### config.mk
export PLATFORM = ihp-sg13g2
export DESIGN_NAME = omr_sheet_capture
export DESIGN_NICKNAME = d
export VERILOG_FILES = /design/src/rtl/omr_pkg.sv /design/src/rtl/omr_row_classify.sv /design/src/rtl/omr_sheet_capture.sv
export SDC_FILE = /design/constraint.sdc
export NUM_CORES = 1
export LEC_CHECK = 0
export ABC_AREA = 0
export BUFFER_PORTS_ARGS = -buffer_cell sg13g2_buf_4
export CAP_MARGIN = 20
export CORE_ASPECT_RATIO = 1.5
export CORE_MARGIN = 20
export CORE_UTILIZATION = 40
export CTS_BUF_LIST = sg13g2_buf_8
export CTS_CLUSTER_SIZE = 7
export DETAILED_ROUTE_END_ITERATION = 8
export PLACE_DENSITY = 0.71
export SKIP_LAST_GASP = 1
export SYNTH_ARGS = -nofsm -noshare
export SYNTH_HDL_FRONTEND = slang
export SYNTH_SLANG_ARGS = --single-unit
export TNS_END_PERCENT = 30
### constraint.sdc
create_clock -name clk -period 1.3 [get_ports clk]
set_input_delay 0.065 -clock clk [delete_from_list [all_inputs] [get_ports clk]]
set_output_delay 0.065 -clock clk [all_outputs]
set_load 0.005 [all_outputs]
### src/rtl/omr_pkg.sv
// Shared constants and enumerations for the OMR sheet capture stage.
// Build option: OMR_MULTIMARK_REJECT_EN (see omr_row_classify).
package omr_pkg;

    localparam int NUM_Q = 10;
    localparam int OPT_W = 4;
    localparam int ANS_W = NUM_Q * OPT_W;

    typedef enum logic [1:0] {
        IDLE,
        COLLECT,
        HOLD
    } state_t;

    typedef enum logic [1:0] {
        BLANK,
        SINGLE,
        MULTI
    } row_class_t;

endpackage

### src/rtl/omr_row_classify.sv
// Combinational row classifier: maps raw bubble bits to a class and the value to store.
// With OMR_MULTIMARK_REJECT_EN defined, multi-mark rows are flagged and stored as zero.
module omr_row_classify #(
    parameter int OPT_W = omr_pkg::OPT_W
) (
    input  logic [OPT_W-1:0] row_marks,
    output logic [1:0]       row_class,
    output logic [OPT_W-1:0] row_stored
);
    import omr_pkg::*;

    always_comb begin
        row_class  = SINGLE;
        row_stored = row_marks;
        if (row_marks == '0) begin
            row_class = BLANK;
`ifdef OMR_MULTIMARK_REJECT_EN
        // Clearing the lowest set bit leaves something only when two or more bits are set.
        end else if ((row_marks & (row_marks - OPT_W'(1))) != '0) begin
            row_class  = MULTI;
            row_stored = '0;
`endif
        end
    end

endmodule

### src/rtl/omr_sheet_capture.sv
// Assembles serial answer rows into a sheet vector and holds it behind valid/ready.
// Build option: OMR_MULTIMARK_REJECT_EN zeroes multi-mark rows and counts them.
module omr_sheet_capture #(
    parameter int NUM_Q = omr_pkg::NUM_Q,
    parameter int OPT_W = omr_pkg::OPT_W
) (
    input  logic                     clk,
    input  logic                     reset,
    input  logic                     sheet_start,
    input  logic                     row_valid,
    input  logic [OPT_W-1:0]         row_marks,
    input  logic                     out_ready,
    output logic                     sheet_valid,
    output logic [NUM_Q*OPT_W-1:0]   student_answers,
    output logic [3:0]               q_count,
    output logic [3:0]               blank_count,
    output logic [3:0]               multi_count,
    output logic                     row_overrun,
    output logic                     busy
);
    import omr_pkg::*;

    localparam int         SHEET_W  = NUM_Q * OPT_W;
    localparam logic [3:0] LAST_ROW = 4'(NUM_Q - 1);

    state_t               state_reg, state_next;
    logic [SHEET_W-1:0]   answers_reg, answers_next;
    logic [3:0]           q_count_reg, q_count_next;
    logic [3:0]           blank_count_reg, blank_count_next;
    logic [3:0]           multi_count_reg, multi_count_next;
    logic                 row_overrun_reg, row_overrun_next;
    logic                 sheet_valid_reg, sheet_valid_next;
    logic                 busy_reg, busy_next;

    logic [1:0]           row_class;
    logic [OPT_W-1:0]     row_stored;

    omr_row_classify #(
        .OPT_W(OPT_W)
    ) u_classify (
        .row_marks (row_marks),
        .row_class (row_class),
        .row_stored(row_stored)
    );

    always_comb begin
        state_next       = state_reg;
        answers_next     = answers_reg;
        q_count_next     = q_count_reg;
        blank_count_next = blank_count_reg;
        multi_count_next = multi_count_reg;
        // Overrun is sticky; only reset clears it.
        row_overrun_next = row_overrun_reg | (row_valid && (state_reg != COLLECT));

        unique case (state_reg)
            IDLE: begin
                if (sheet_start) begin
                    state_next       = COLLECT;
                    answers_next     = '0;
                    q_count_next     = '0;
                    blank_count_next = '0;
                    multi_count_next = '0;
                end
            end
            COLLECT: begin
                // A restart wins over a row arriving in the same cycle.
                if (sheet_start) begin
                    answers_next     = '0;
                    q_count_next     = '0;
                    blank_count_next = '0;
                    multi_count_next = '0;
                end else if (row_valid) begin
                    for (int i = 0; i < NUM_Q; i++) begin
                        if (q_count_reg == 4'(NUM_Q - 1 - i)) begin
                            answers_next[i*OPT_W +: OPT_W] = row_stored;
                        end
                    end
                    q_count_next = q_count_reg + 4'd1;
                    if (row_class == BLANK) begin
                        blank_count_next = blank_count_reg + 4'd1;
                    end
`ifdef OMR_MULTIMARK_REJECT_EN
                    if (row_class == MULTI) begin
                        multi_count_next = multi_count_reg + 4'd1;
                    end
`endif
                    if (q_count_reg == LAST_ROW) begin
                        state_next = HOLD;
                    end
                end
            end
            HOLD: begin
                if (sheet_valid_reg && out_ready) begin
                    state_next = IDLE;
                end
            end
            default: state_next = IDLE;
        endcase

        sheet_valid_next = (state_next == HOLD);
        busy_next        = (state_next == COLLECT);
    end

    always_ff @(posedge clk or negedge reset) begin
        if (!reset) begin
            state_reg       <= IDLE;
            answers_reg     <= '0;
            q_count_reg     <= '0;
            blank_count_reg <= '0;
            multi_count_reg <= '0;
            row_overrun_reg <= 1'b0;
            sheet_valid_reg <= 1'b0;
            busy_reg        <= 1'b0;
        end else begin
            state_reg       <= state_next;
            answers_reg     <= answers_next;
            q_count_reg     <= q_count_next;
            blank_count_reg <= blank_count_next;
            multi_count_reg <= multi_count_next;
            row_overrun_reg <= row_overrun_next;
            sheet_valid_reg <= sheet_valid_next;
            busy_reg        <= busy_next;
        end
    end

    assign sheet_valid     = sheet_valid_reg;
    assign student_answers = answers_reg;
    assign q_count         = q_count_reg;
    assign blank_count     = blank_count_reg;
    assign multi_count     = multi_count_reg;
    assign row_overrun     = row_overrun_reg;
    assign busy            = busy_reg;

endmodule
# After elaboration in Yosys (flattened, before gate mapping)
# Cells that the tools add are included.
[totals]
regBits = 53
in_bits = 9
[op_classes]
n_addsub = 2
muxes = 29
reduce_logical = 19
bitwise = 1
eq_ne = 27
[op_table]
columns = ["cell", "n"]
rows = [
  ["40-bit 2-to-1 mux", 3],
  ["40-bit case mux with 2 select lines", 1],
  ["4-bit 2-to-1 mux", 16],
  ["4-bit AND reduction", 11],
  ["3-bit inequality test, second input constant", 12],
  ["4-bit by 3-bit == test with 1-bit output, second input constant", 4],
  ["4-bit case mux with 2 select lines", 2],
  ["2-bit 2-to-1 mux", 5],
  ["4-bit by 1-bit adder with 4-bit output, second input constant", 2],
  ["4-bit by 2-bit == test with 1-bit output, second input constant", 2],
  ["4-bit == test, second input constant", 2],
  ["4-bit zero test", 2],
  ["2-bit case mux with 3 select lines", 1],
  ["2-bit by 1-bit == test with 1-bit output, second input constant", 2],
  ["2-bit == test, second input constant", 2],
  ["4-bit by 1-bit == test with 1-bit output, second input constant", 1],
  ["2-bit zero test", 2],
  ["3-bit AND reduction", 1],
  ["1-bit logical AND", 2],
  ["2-bit by 1-bit inequality test with 1-bit output, second input constant", 1],
  ["2-bit inequality test, second input constant", 1],
  ["2-bit nonzero test", 1],
  ["1-bit 2-to-1 mux", 1],
  ["1-bit bitwise OR", 1],
]

# Longest topological paths before layout
# Gate-level depths: netlist (run 1).
[depth]
depth_word = 7
depth_mapped = 6
ltp_nobuf = 4

# Cells and area by module
# From an unflattened synthesis (run 1), not the netlist that was laid out.
[unflattened]
hier_cells = 299
hier_area_um2 = 4842.6
[modules_own_cells]
columns = ["mod", "n_inst", "area_each_um2", "seq_area_each_um2", "cells_per_inst"]
rows = [
  ["omr_sheet_capture", 1, 4784.5, 2498.4, 292],
  ["omr_row_classify", 1, 58.1, 0.0, 7],
]

# Worst setup path after synthesis (run 1)
# No wires, ideal clock.
[synth_timing]
path_kind = "register to register"
from = "register q_count_reg[2], in the netlist q_count[2]"
to = "register answers_reg[14], in the netlist student_answers[14]"
arrival_ns = 0.859
setup_time_ns = 0.130
setup_slack_ns = 0.311
required_time_ns = 1.170
stages_incl_launch_ff = 6
path_cell_list = "dfrbpq_1 > inv_1 > nor4_2 > buf_8 > nand3_1 > o21ai_1"
[synth_between]
elab_chain_cells = 3
[synth_rtl]
columns = ["item", "line_no", "rtl"]
rows = [
  ["start, declared", "omr_sheet_capture.sv:28", "logic [3:0] q_count_reg, q_count_next;"],
  ["start signal, assigned", "omr_sheet_capture.sv:117", "q_count_reg <= q_count_next;"],
  ["4-bit by 3-bit == test with 1-bit output", "omr_sheet_capture.sv:74", "if (q_count_reg == 4'(NUM_Q - 1 - i)) begin"],
  ["3-bit inequality test (no source line)", "n/a", ""],
  ["4-bit AND reduction (no source line)", "n/a", ""],
  ["end signal, assigned", "omr_sheet_capture.sv:116", "answers_reg <= answers_next;"],
  ["end, declared", "omr_sheet_capture.sv:27", "logic [SHEET_W-1:0] answers_reg, answers_next;"],
]
# Every way passes these cells.
# A chain may end at the register's enable or synchronous reset.

==> results.py, run 1 <==
metrics = {
    "run_status": {
        "outcome": "finished, final reports clean",
    },
    "timing": {
        "tightest_slew_ns": 0.295,
        "period_needed_ns": 1.19,
        "max_slew_margin": 0.882,
        "fmax_ghz": 0.843,
        "rsz0062_at_grt": "false",
        "hold_viol": 0,
        "tns_ns": 0,
        "timing.final.max_slew_violations": 0,
        "drv_fanout": 0,
        "fin_crit_sh": 0.913,
        "finalSetupViolations": 0,
        "timing.final.ws_setup_ns": 0.113,
        "clock_skew_ns": 0.00398,
    },
    "setup_path": {
        "cp_slowest_cell": "nand2b_1",
        "cp_cell_sequence": "nand2b_1, nor3_2, buf_1, nand3_1, o21ai_1",
        "path_max_fanout": 8,
        "path_class": "register to register",
        "cp_top_family": "simple AND/OR/NAND/NOR gates",
        "max_stage_delay_ns": 0.25,
        "critPathLaunchType": "register",
        "worst-path-buf-inv": 1,
        "crit_required_ns": 1.33,
        "crit_arrival_ns": 1.22,
        "cp-end-kind": "register",
    },
    "yosys": {
        "yosysUniqueCellTypes": 27,
        "synth_area_per_cell_um2": 16.4,
        "ys_top_cells_by_count": "dfrbpq_1 (51), inv_1 (48), o21ai_1 (48)",
        "ys_top_cells_by_area": "dfrbpq_1 (55%), o21ai_1 (9.5%), nand3_1 (7.3%)",
        "synthFlopType": "dfrbpq_1",
        "ys_seq_area_frac": 0.546,
        "ys_seq_elements": 51,
        "synth_cells": 279,
        "syn_area_mm2": 0.00458,
        "synth_top_area_cell": "dfrbpq_1",
        "yosysWarningCount": 1,
        "synth_most_common_cell": "dfrbpq_1",
        "synth_top_area_share": 0.546,
    },
    "run": {
        "max-cap-violations": 0,
    },
    "global_routing": {
        "grt_antenna_before_repair": 0,
        "grt_use_total": 0.0600,
        "grt_pass1_wl_um": 14400,
        "first_global_vias": 2242,
        "grt_max_degree": 9,
        "grt_overflow": 0,
    },
    "placement": {
        "port_buffers": 59,
        "place_congestion": 0.524,
        "dp_hpwl_um": 7570,
        "dp_slack_ns": 0.145,
    },
    "clocking": {
        "cts_resized": 0,
        "clkTransAtPathRegs_ns": 0.03,
        "cts.path.max_buffers": 2,
        "htreeDepth": 3,
        "ctsRootBufferMaster": "buf_8",
        "cts_hold_buf": 0,
        "cts_tree": "done",
        "post_cts.repair.setup_buffers": 0,
        "clock_sinks": 51,
        "cts_made_buffers": 9,
        "clock_latency_ns": 0.17,
    },
    "final_layout": {
        "area.sequential_mm2": 0.00250,
        "drive_gt1_frac": 0.223,
        "fillCellCount": 653,
        "num_antenna_cells": 0,
        "syn_to_final_growth_pct": 24.1,
        "nNetsFinal": 379,
        "largest_reg_flops": 40,
        "multi_input_area_mm2": 0.00154,
    },
    "routing": {
        "vias": 2145,
        "wirelength_um": 9260,
        "wl_per_cell_um": 24.8,
        "viasPerCell": 5.75,
        "drc": 0,
        "wl_metal4_um": 183,
        "firstDrtPassIters": 4,
        "wl_metal3_um": 3690,
        "wl_metal2_um": 5380,
        "drt_iter0_markers": 94,
        "ant_nets": 0,
    },
    "floorplanning": {
        "dieArea_mm2": 0.0218,
        "ioPinCount": 64,
        "row_count": 33,
        "initial_core_util": 0.422,
        "nWellTaps": 0,
        "die_y_um": 171,
        "die_w_um": 127,
        "core_region_area_mm2": 0.0108,
    },
    "power": {
        "leakagePower_nw": 350,
        "powerDensity_mw_per_mm2": 585,
        "vdd_drop_max_uv": 12400,
    },
    "worst_hold_path": {
        "hold_path_class": "primary input to register",
    },
}
[metal layers]
metal   GRT usage  up-vias  share of wire
Metal5          0        -              0
Metal4          0        0          0.020
Metal3     0.0813       47           0.40
Metal2      0.169      953           0.58
Metal1          -     1145              -
[per-stage QoR]
step / total power [W] / std cells / hold slack [ns] / instance area, um2 / util
final: 0.00332 / 373 / 0.0648 / 5680 / 0.524
after global routing: 0.00343 / 373 / 0.0665 / 5680 / 0.524
after CTS: 0.00335 / 373 / 0.0574 / 5680 / 0.524
after detailed placement: 0.00245 / 359 / 0.248 / 5440 / 0.502
after global placement: 0.00245 / 359 / 0.244 / 5440 / 0.502
after floorplan: 0.00233 / 282 / 0.160 / 4600 / -
[worst min-delay path: stages]
cell and delay (ns):
buf_4 0.07, nand3_1 0.04, o21ai_1 0.04
[final timing paths]
kind	end	slack [ns]	from	cells after the start
worst max-delay path	student_answers[9]	0.11	busy	5
worst max register to register	student_answers[9]	0.11	busy	5
worst min register to register	row_overrun	0.29	row_overrun	1
max in group asynchronous	student_answers[34]	0.75	reset	3
worst min-delay path	student_answers[3]	0.06	row_marks[3]	3
min in group asynchronous	student_answers[7]	0.09	reset	1
[area by class of cell]
class                   instances  share of cell area
inverters                      48              0.0460
multi-input cells             163               0.271
tie cells                       4             0.00511
clock buffers                   9              0.0374
clock inverters                 5             0.00479
flip-flops and latches         51               0.440
repair buffers                 93               0.196
[power breakdown]
group	switching [W]	internal [W]
registers	0.0000184	0.00217
clock network	0.000373	0.000521
logic	0.000142	0.0000968
[layout by cell type (no fill, tap or decap)]
cell,Yosys,routed
and3_1,2,2
nand3_1,37,37
or2_2,1,1
nand2_1,20,20
a22oi_1,1,1
nor3_1,4,4
or2_1,1,1
tielo,1,4
nor2b_1,4,4
buf_4,1,60
dfrbpq_1,51,51
and2_1,3,3
buf_1,5,30
nand4_1,4,4
nor4_1,1,1
buf_2,1,3
nor3_2,4,4
nand2b_1,5,5
a21o_1,2,2
nor2_1,5,5
o21ai_1,48,48
nor4_2,3,3
buf_8,9,9
a21oi_2,1,1
a21oi_1,15,15
nor2_2,2,2
inv_1,48,53
[kinds of logic after synthesis]
group / synth area share
other cells: 0.00159
buf+inv: 0.117
flops: 0.546
compound gates: 0.136
simple gates: 0.200
Power figures use the tool's default switching activity.
==> inputs of run 2 (changes only) <==
--- a/config.mk
+++ b/config.mk
@@ -15,6 +15,7 @@
 export CTS_CLUSTER_SIZE = 7
 export DETAILED_ROUTE_END_ITERATION = 8
 export PLACE_DENSITY = 0.71
+export SKIP_CTS_REPAIR_TIMING = 1
 export SKIP_LAST_GASP = 1
 export SYNTH_ARGS = -nofsm -noshare
 export SYNTH_HDL_FRONTEND = slang
==> constraint.sdc (replaced) <==
create_clock -name clk -period 1.3 [get_ports clk]
set_input_delay 0.195 -clock clk [delete_from_list [all_inputs] [get_ports clk]]
set_output_delay 0.195 -clock clk [all_outputs]
set_load 0.005 [all_outputs]
==> run 2 against run 1 <==
  * Die area stayed put
  * Setup slack improved by 0.021 ns
  * Fmax increased by 1.8%
  * Register-to-register slack improved by 0.02 ns
  * Clock skew hardly changed
  * Clock power rose by 1%
  * Power rose by 0.52%
  * Cell count did not move
  * Clock-buffer cell count unchanged
  * Critical path type unchanged
  * Sequential cell count did not move
  * Routed wire length is 1.4% higher
  * Sequential share of layout area decreased by 0.25 points
==> results.py, run 2 (synthesis gave the netlist of run 1 again) <==
metrics = {
    "power": {
        "powerDensity_mw_per_mm2": 585,
        "leakagePower_nw": 353,
        "power_switching_w": 0.000546,
        "vdd_drop_max_uv": 3780,
        "total_power_w": 0.00334,
        "seqPwrFrac": 0.656,
        "share_comb_of_total_power": 0.073,
        "clockPowerShare": 0.271,
        "p_int_w": 0.00280,
        "switching_share": 0.163,
    },
    "worst_hold_path": {
        "whs_path_depth": 3,
        "hold_path_class": "primary input to register",
        "min_from": "sheet_start",
        "min_to": "busy",
    },
    "routing": {
        "viasPerCell": 5.69,
        "drc": 0,
        "vias": 2123,
        "drt_iter0_markers": 134,
        "firstDrtPassIters": 4,
        "wl_per_cell_um": 25.2,
        "ant_nets": 0,
        "wl_metal3_um": 3770,
        "wl_metal4_um": 199,
        "wl_metal2_um": 5410,
        "wirelength_um": 9390,
    },
    "setup_path": {
        "path_max_fanout": 8,
        "worst-r2r-cell-count": 6,
        "critPathLaunchType": "register",
        "crit_required_ns": 1.34,
        "cp-end-kind": "register",
        "r2r-end": "student_answers[19]",
        "r2r_slack_ns": 0.13,
        "r2r-start": "sheet_valid",
        "crit_arrival_ns": 1.21,
        "path_class": "register to register",
    },
    "floorplanning": {
        "die_y_um": 171,
        "nWellTaps": 0,
        "core_region_area_mm2": 0.0108,
        "ioPinCount": 64,
        "initial_core_util": 0.422,
        "dieArea_mm2": 0.0218,
        "die_w_um": 127,
        "row_count": 33,
    },
    "run": {
        "max-cap-violations": 0,
    },
    "clocking": {
        "clock_sinks": 51,
        "cts_made_buffers": 9,
        "cts.path.max_buffers": 2,
        "clock_latency_ns": 0.18,
        "ctsRootBufferMaster": "buf_8",
        "htreeDepth": 3,
        "clkTransAtPathRegs_ns": 0.03,
        "cts_tree": "done",
    },
    "global_routing": {
        "grt_antenna_before_repair": 0,
        "first_global_vias": 2226,
        "grt_max_degree": 9,
        "grt_overflow": 0,
        "grt_use_total": 0.0623,
        "grt_pass1_wl_um": 14800,
    },
    "timing": {
        "whs_ns": 0.193,
        "finalSetupViolations": 0,
        "period_needed_ns": 1.17,
        "timing.final.max_slew_violations": 0,
        "clock_skew_ns": 0.00442,
        "fin_crit_sh": 0.897,
        "fmax_ghz": 0.858,
        "tightest_slew_ns": 0.290,
        "max_slew_margin": 0.884,
        "rsz0062_at_grt": "false",
        "drv_fanout": 0,
        "hold_viol": 0,
        "tns_ns": 0,
    },
    "final_layout": {
        "largest_reg_flops": 40,
        "layout_commonest_cell": "buf_4",
        "utilization": 0.527,
        "num_antenna_cells": 0,
        "layout.cells.non_filler": 373,
        "most-common-layout-cells": "buf_4 (59), inv_1 (53), dfrbpq_1 (51)",
        "drive_gt1_frac": 0.231,
        "syn_to_final_growth_pct": 24.9,
        "nNetsFinal": 379,
        "fillCellCount": 640,
    },
    "placement": {
        "dp_hpwl_um": 7510,
        "dp_cells": 359,
        "port_buffers": 59,
        "place_congestion": 0.530,
    },
    "run_status": {
        "outcome": "finished, final reports clean",
    },
}
## run 2: cell count changes in the layout (fill, tap and decap cells not counted)
| cell | delta |
|---|---|
| buf_2 | +1 |
| buf_1 | -2 |
| nand2b_1 | -1 |
| nand2b_2 | +1 |
| buf_4 | -1 |
| buf_8 | +2 |
## run 2: critical path, cell delays in order (launching register included)
cell      delay [ns]
dfrbpq_1        0.18
buf_1           0.15
buf_1           0.12
nor4_2          0.19
buf_1           0.20
nand3_1         0.13
o21ai_1         0.06
## run 2: routing by layer
| layer | track usage | share of wire | vias up |
|---|---|---|---|
| Metal1 | - | - | 1142 |
| Metal2 | 0.171 | 0.58 | 936 |
| Metal3 | 0.0879 | 0.40 | 45 |
| Metal4 | 0 | 0.021 | 0 |
| Metal5 | 0 | 0 | - |
## run 2: how the worst max path moves through the flow
stage / startpoint / to / slack, ns / cells after the start
CTS: busy / student_answers[8] / 0.10 / 5
global placement: sheet_valid / student_answers[14] / 0.16 / 6
finish: sheet_valid / student_answers[19] / 0.13 / 6
global route: sheet_valid / student_answers[14] / 0.02 / 6
floorplan: q_count[2] / student_answers[14] / 0.31 / 5
detailed placement: sheet_start / student_answers[8] / 0.14 / 6
## run 2: power by group through the flow
| stage | sequential (W) | combinational [W] | clock, W |
|---|---|---|---|
| after floorplan | 0.00221 | 0.000123 | 0 |
| after CTS | 0.00219 | 0.000245 | 0.000919 |
| after global routing | 0.00219 | 0.000272 | 0.000972 |
| after global placement | 0.00221 | 0.000240 | 0 |
| final | 0.00219 | 0.000244 | 0.000905 |
| after detailed placement | 0.00221 | 0.000243 | 0 |
## run 2: metrics by stage
step	setup slack (ns)	area, um2
6_report	0.134	5710
4_1_cts	0.100	5710
3_5_place_dp	0.139	5470
5_1_grt	0.0163	5710
2_1_floorplan	0.311	4600
3_3_place_gp	0.161	5470
## run 2: layout make-up
class,count,area [um2],share of cell area
clock inverter,5,27.2,0.00476
sequential,51,2500,0.437
inverter,48,261,0.0457
clock buffer,9,212,0.0372
multi-input combinational,163,1540,0.270
timing repair buffer,93,1140,0.200
tie,4,29.0,0.00508
==> inputs of run 3 (changes only) <==
--- a/config.mk
+++ b/config.mk
@@ -5,16 +5,16 @@
 export SDC_FILE = /design/constraint.sdc
 export NUM_CORES = 1
 export LEC_CHECK = 0
-export ABC_AREA = 0
+export ABC_AREA = 1
 export BUFFER_PORTS_ARGS = -buffer_cell sg13g2_buf_4
 export CAP_MARGIN = 20
 export CORE_ASPECT_RATIO = 1.5
 export CORE_MARGIN = 20
-export CORE_UTILIZATION = 40
+export CORE_UTILIZATION = 55
 export CTS_BUF_LIST = sg13g2_buf_8
 export CTS_CLUSTER_SIZE = 7
 export DETAILED_ROUTE_END_ITERATION = 8
-export PLACE_DENSITY = 0.71
+export PLACE_DENSITY = 0.91
 export SKIP_CTS_REPAIR_TIMING = 1
 export SKIP_LAST_GASP = 1
 export SYNTH_ARGS = -nofsm -noshare
==> run 3 against run 2 <==
  * Sequential cell count unchanged
  * Via count grew 0.80%
  * Critical path depth grew 1
  * Clock power is 0.7% lower
  * Design area is 2.5% lower
  * Area after synthesis fell by 4.1%
  * Synthesized cell count grew 1.4%
  * Power rose by 12%
  * Sequential share of layout area increased by 1.1 points
  * Die area fell by 23%
  * Setup slack got worse by 0.049 ns
  * Highest routed layer unchanged
==> results.py, run 3 <==
metrics = {
    "setup_path": {
        "r2r-end": "student_answers[21]",
        "crit_path_start": "busy",
        "r2r-start": "busy",
        "crit_required_ns": 1.35,
        "crit_arrival_ns": 1.27,
        "max_stage_delay_ns": 0.24,
        "worst-r2r-cell-count": 7,
        "path_class": "register to register",
        "cp-end-kind": "register",
        "path_max_fanout": 8,
        "r2r_slack_ns": 0.09,
        "cp_slowest_cell": "dfrbpq_1",
        "cp_cell_sequence": "inv_1, nor2_1, nand2_1, nor2b_1, buf_1, nand3_1, nand2_1",
        "crit_path_frequent_cell": "nand2_1",
        "critPathLaunchType": "register",
    },
    "placement": {
        "place_area_mm2": 0.00533,
        "place_congestion": 0.536,
        "dp_cells": 354,
        "dp_hpwl_um": 7110,
        "port_buffers": 59,
    },
    "routing": {
        "drt_iter0_markers": 144,
        "viasPerCell": 5.82,
        "wl_per_cell_um": 24.5,
        "firstDrtPassIters": 4,
        "ant_nets": 0,
        "vias": 2140,
        "drc": 0,
        "wirelength_um": 9030,
    },
    "floorplanning": {
        "core_region_area_mm2": 0.00767,
        "initial_core_util": 0.572,
        "dieArea_mm2": 0.0169,
        "ioPinCount": 64,
        "die_w_um": 113,
        "nWellTaps": 0,
        "die_y_um": 149,
        "row_count": 28,
    },
    "timing": {
        "period_needed_ns": 1.21,
        "fin_crit_sh": 0.935,
        "rsz0062_at_grt": "true",
        "whs_ns": 0.224,
        "drv_fanout": 0,
        "finalSetupViolations": 0,
        "clock_skew_ns": 0.00381,
        "max_slew_margin": 0.885,
        "fmax_ghz": 0.823,
        "tightest_slew_ns": 0.289,
        "timing.final.max_slew_violations": 0,
        "hold_viol": 0,
    },
    "power": {
        "p_int_w": 0.00308,
        "powerDensity_mw_per_mm2": 673,
        "total_power_w": 0.00375,
        "clockPowerShare": 0.240,
        "leakagePower_nw": 171,
        "power_switching_w": 0.000666,
        "vdd_drop_max_uv": 8660,
        "share_comb_of_total_power": 0.121,
        "switching_share": 0.178,
        "seqPwrFrac": 0.639,
    },
    "worst_hold_path": {
        "hold_path_class": "primary input to register",
        "min_from": "row_valid",
        "min_to": "q_count[1]",
        "whs_path_depth": 3,
    },
    "global_routing": {
        "grt_use_total": 0.0772,
        "grt_max_degree": 9,
        "first_global_vias": 2086,
        "grt_pass1_wl_um": 13900,
        "grt_antenna_before_repair": 0,
        "grt_overflow": 0,
    },
    "yosys": {
        "ys_top_cells_by_count": "nand2_1 (114), dfrbpq_1 (51), nand3_1 (45)",
        "synth_most_common_cell": "nand2_1",
        "ys_seq_area_frac": 0.569,
        "syn_area_mm2": 0.00439,
        "synth_area_per_cell_um2": 15.5,
        "synth_top_area_share": 0.569,
        "yosysUniqueCellTypes": 19,
        "ys_top_cells_by_area": "dfrbpq_1 (57%), nand2_1 (19%), nand3_1 (9.3%)",
        "ys_seq_elements": 51,
        "yosysWarningCount": 1,
        "synth_top_area_cell": "dfrbpq_1",
        "synthFlopType": "dfrbpq_1",
        "synth_cells": 283,
    },
    "final_layout": {
        "final_area_mm2": 0.00557,
        "largest_reg_flops": 40,
        "syn_to_final_growth_pct": 26.9,
        "layout_commonest_cell": "nand2_1",
        "num_antenna_cells": 0,
        "most-common-layout-cells": "nand2_1 (114), buf_4 (59), dfrbpq_1 (51)",
        "nNetsFinal": 374,
        "layout.cells.non_filler": 368,
        "drive_gt1_frac": 0.236,
        "fillCellCount": 367,
    },
    "clocking": {
        "clkTransAtPathRegs_ns": 0.03,
        "clock_sinks": 51,
        "cts.path.max_buffers": 2,
        "htreeDepth": 3,
        "ctsRootBufferMaster": "buf_8",
        "cts_made_buffers": 9,
        "cts_tree": "done",
        "clock_latency_ns": 0.18,
    },
    "run_status": {
        "outcome": "finished, final reports clean",
    },
    "run": {
        "max-cap-violations": 0,
    },
}
==> run 3: cell count changes after synthesis, sizes merged, moves of 6 or more <==
cell	delta
a21oi	-15
inv	-35
nand2	+103
nand3	+8
nor3	-6
o21ai	-34
==> run 3: metal layers <==
metal   global-route usage  share of wire  routed length [um]  vias to the layer above
Metal3               0.106           0.40                3570                       73
Metal5                   0              0                   0                        -
Metal4                   0          0.051                 462                        0
Metal1                   -              -                   -                     1110
Metal2               0.217           0.55                4990                      957
==> run 3: logic make-up after synthesis <==
group	Yosys count	share of synthesized area
DFF	51	0.569
buffers and inverters	26	0.0492
AOI/OAI and AO/OA	17	0.0368
and+or+nand+nor	188	0.343
other	1	0.00165
==> run 3: power groups by stage <==
stage	sequential (W)	combinational [W]	clock (W)
2_1_floorplan	0.00240	0.000173	0
3_3_place_gp	0.00241	0.000444	0
3_5_place_dp	0.00241	0.000458	0
4_1_cts	0.00240	0.000463	0.000918
5_1_grt	0.00241	0.000501	0.000976
6_report	0.00240	0.000455	0.000899
==> run 3: cell type report <==
class / count / area [um2] / area share
Tie cell: 4 / 29.0 / 0.00521
Timing Repair Buffer: 81 / 1060 / 0.190
Clock buffer: 9 / 212 / 0.0381
Sequential cell: 51 / 2500 / 0.449
Multi-Input combinational cell: 205 / 1670 / 0.300
Clock inverter: 5 / 27.2 / 0.00489
Inverter: 13 / 76.2 / 0.0137
==> run 3: worst max-delay path by stage <==
stage	slack, ns	endpoint
2_1_floorplan	0.40	student_answers[20]
3_3_place_gp	0.19	student_answers[5]
3_5_place_dp	0.08	student_answers[16]
4_1_cts	0.07	student_answers[16]
5_1_grt	-0.03	student_answers[13]
6_report	0.09	student_answers[21]
==> run 3: per-stage QoR <==
stage | setup slack [ns] | utilization | TNS (ns)
detailed placement | 0.0768 | 0.694 | 0
CTS | 0.0673 | 0.726 | 0
floorplan | 0.398 | - | 0
global route | -0.0282 | 0.726 | -0.109
global placement | 0.187 | 0.694 | 0
finish | 0.0850 | 0.726 | 0
==> run 3: critical path: cells and delay by family (launching register included) <==
| family | cells | cell delay [ns] |
|---|---|---|
| buffers and inverters | 2 | 0.27 |
| DFF | 1 | 0.24 |
| and+or+nand+nor | 5 | 0.59 |
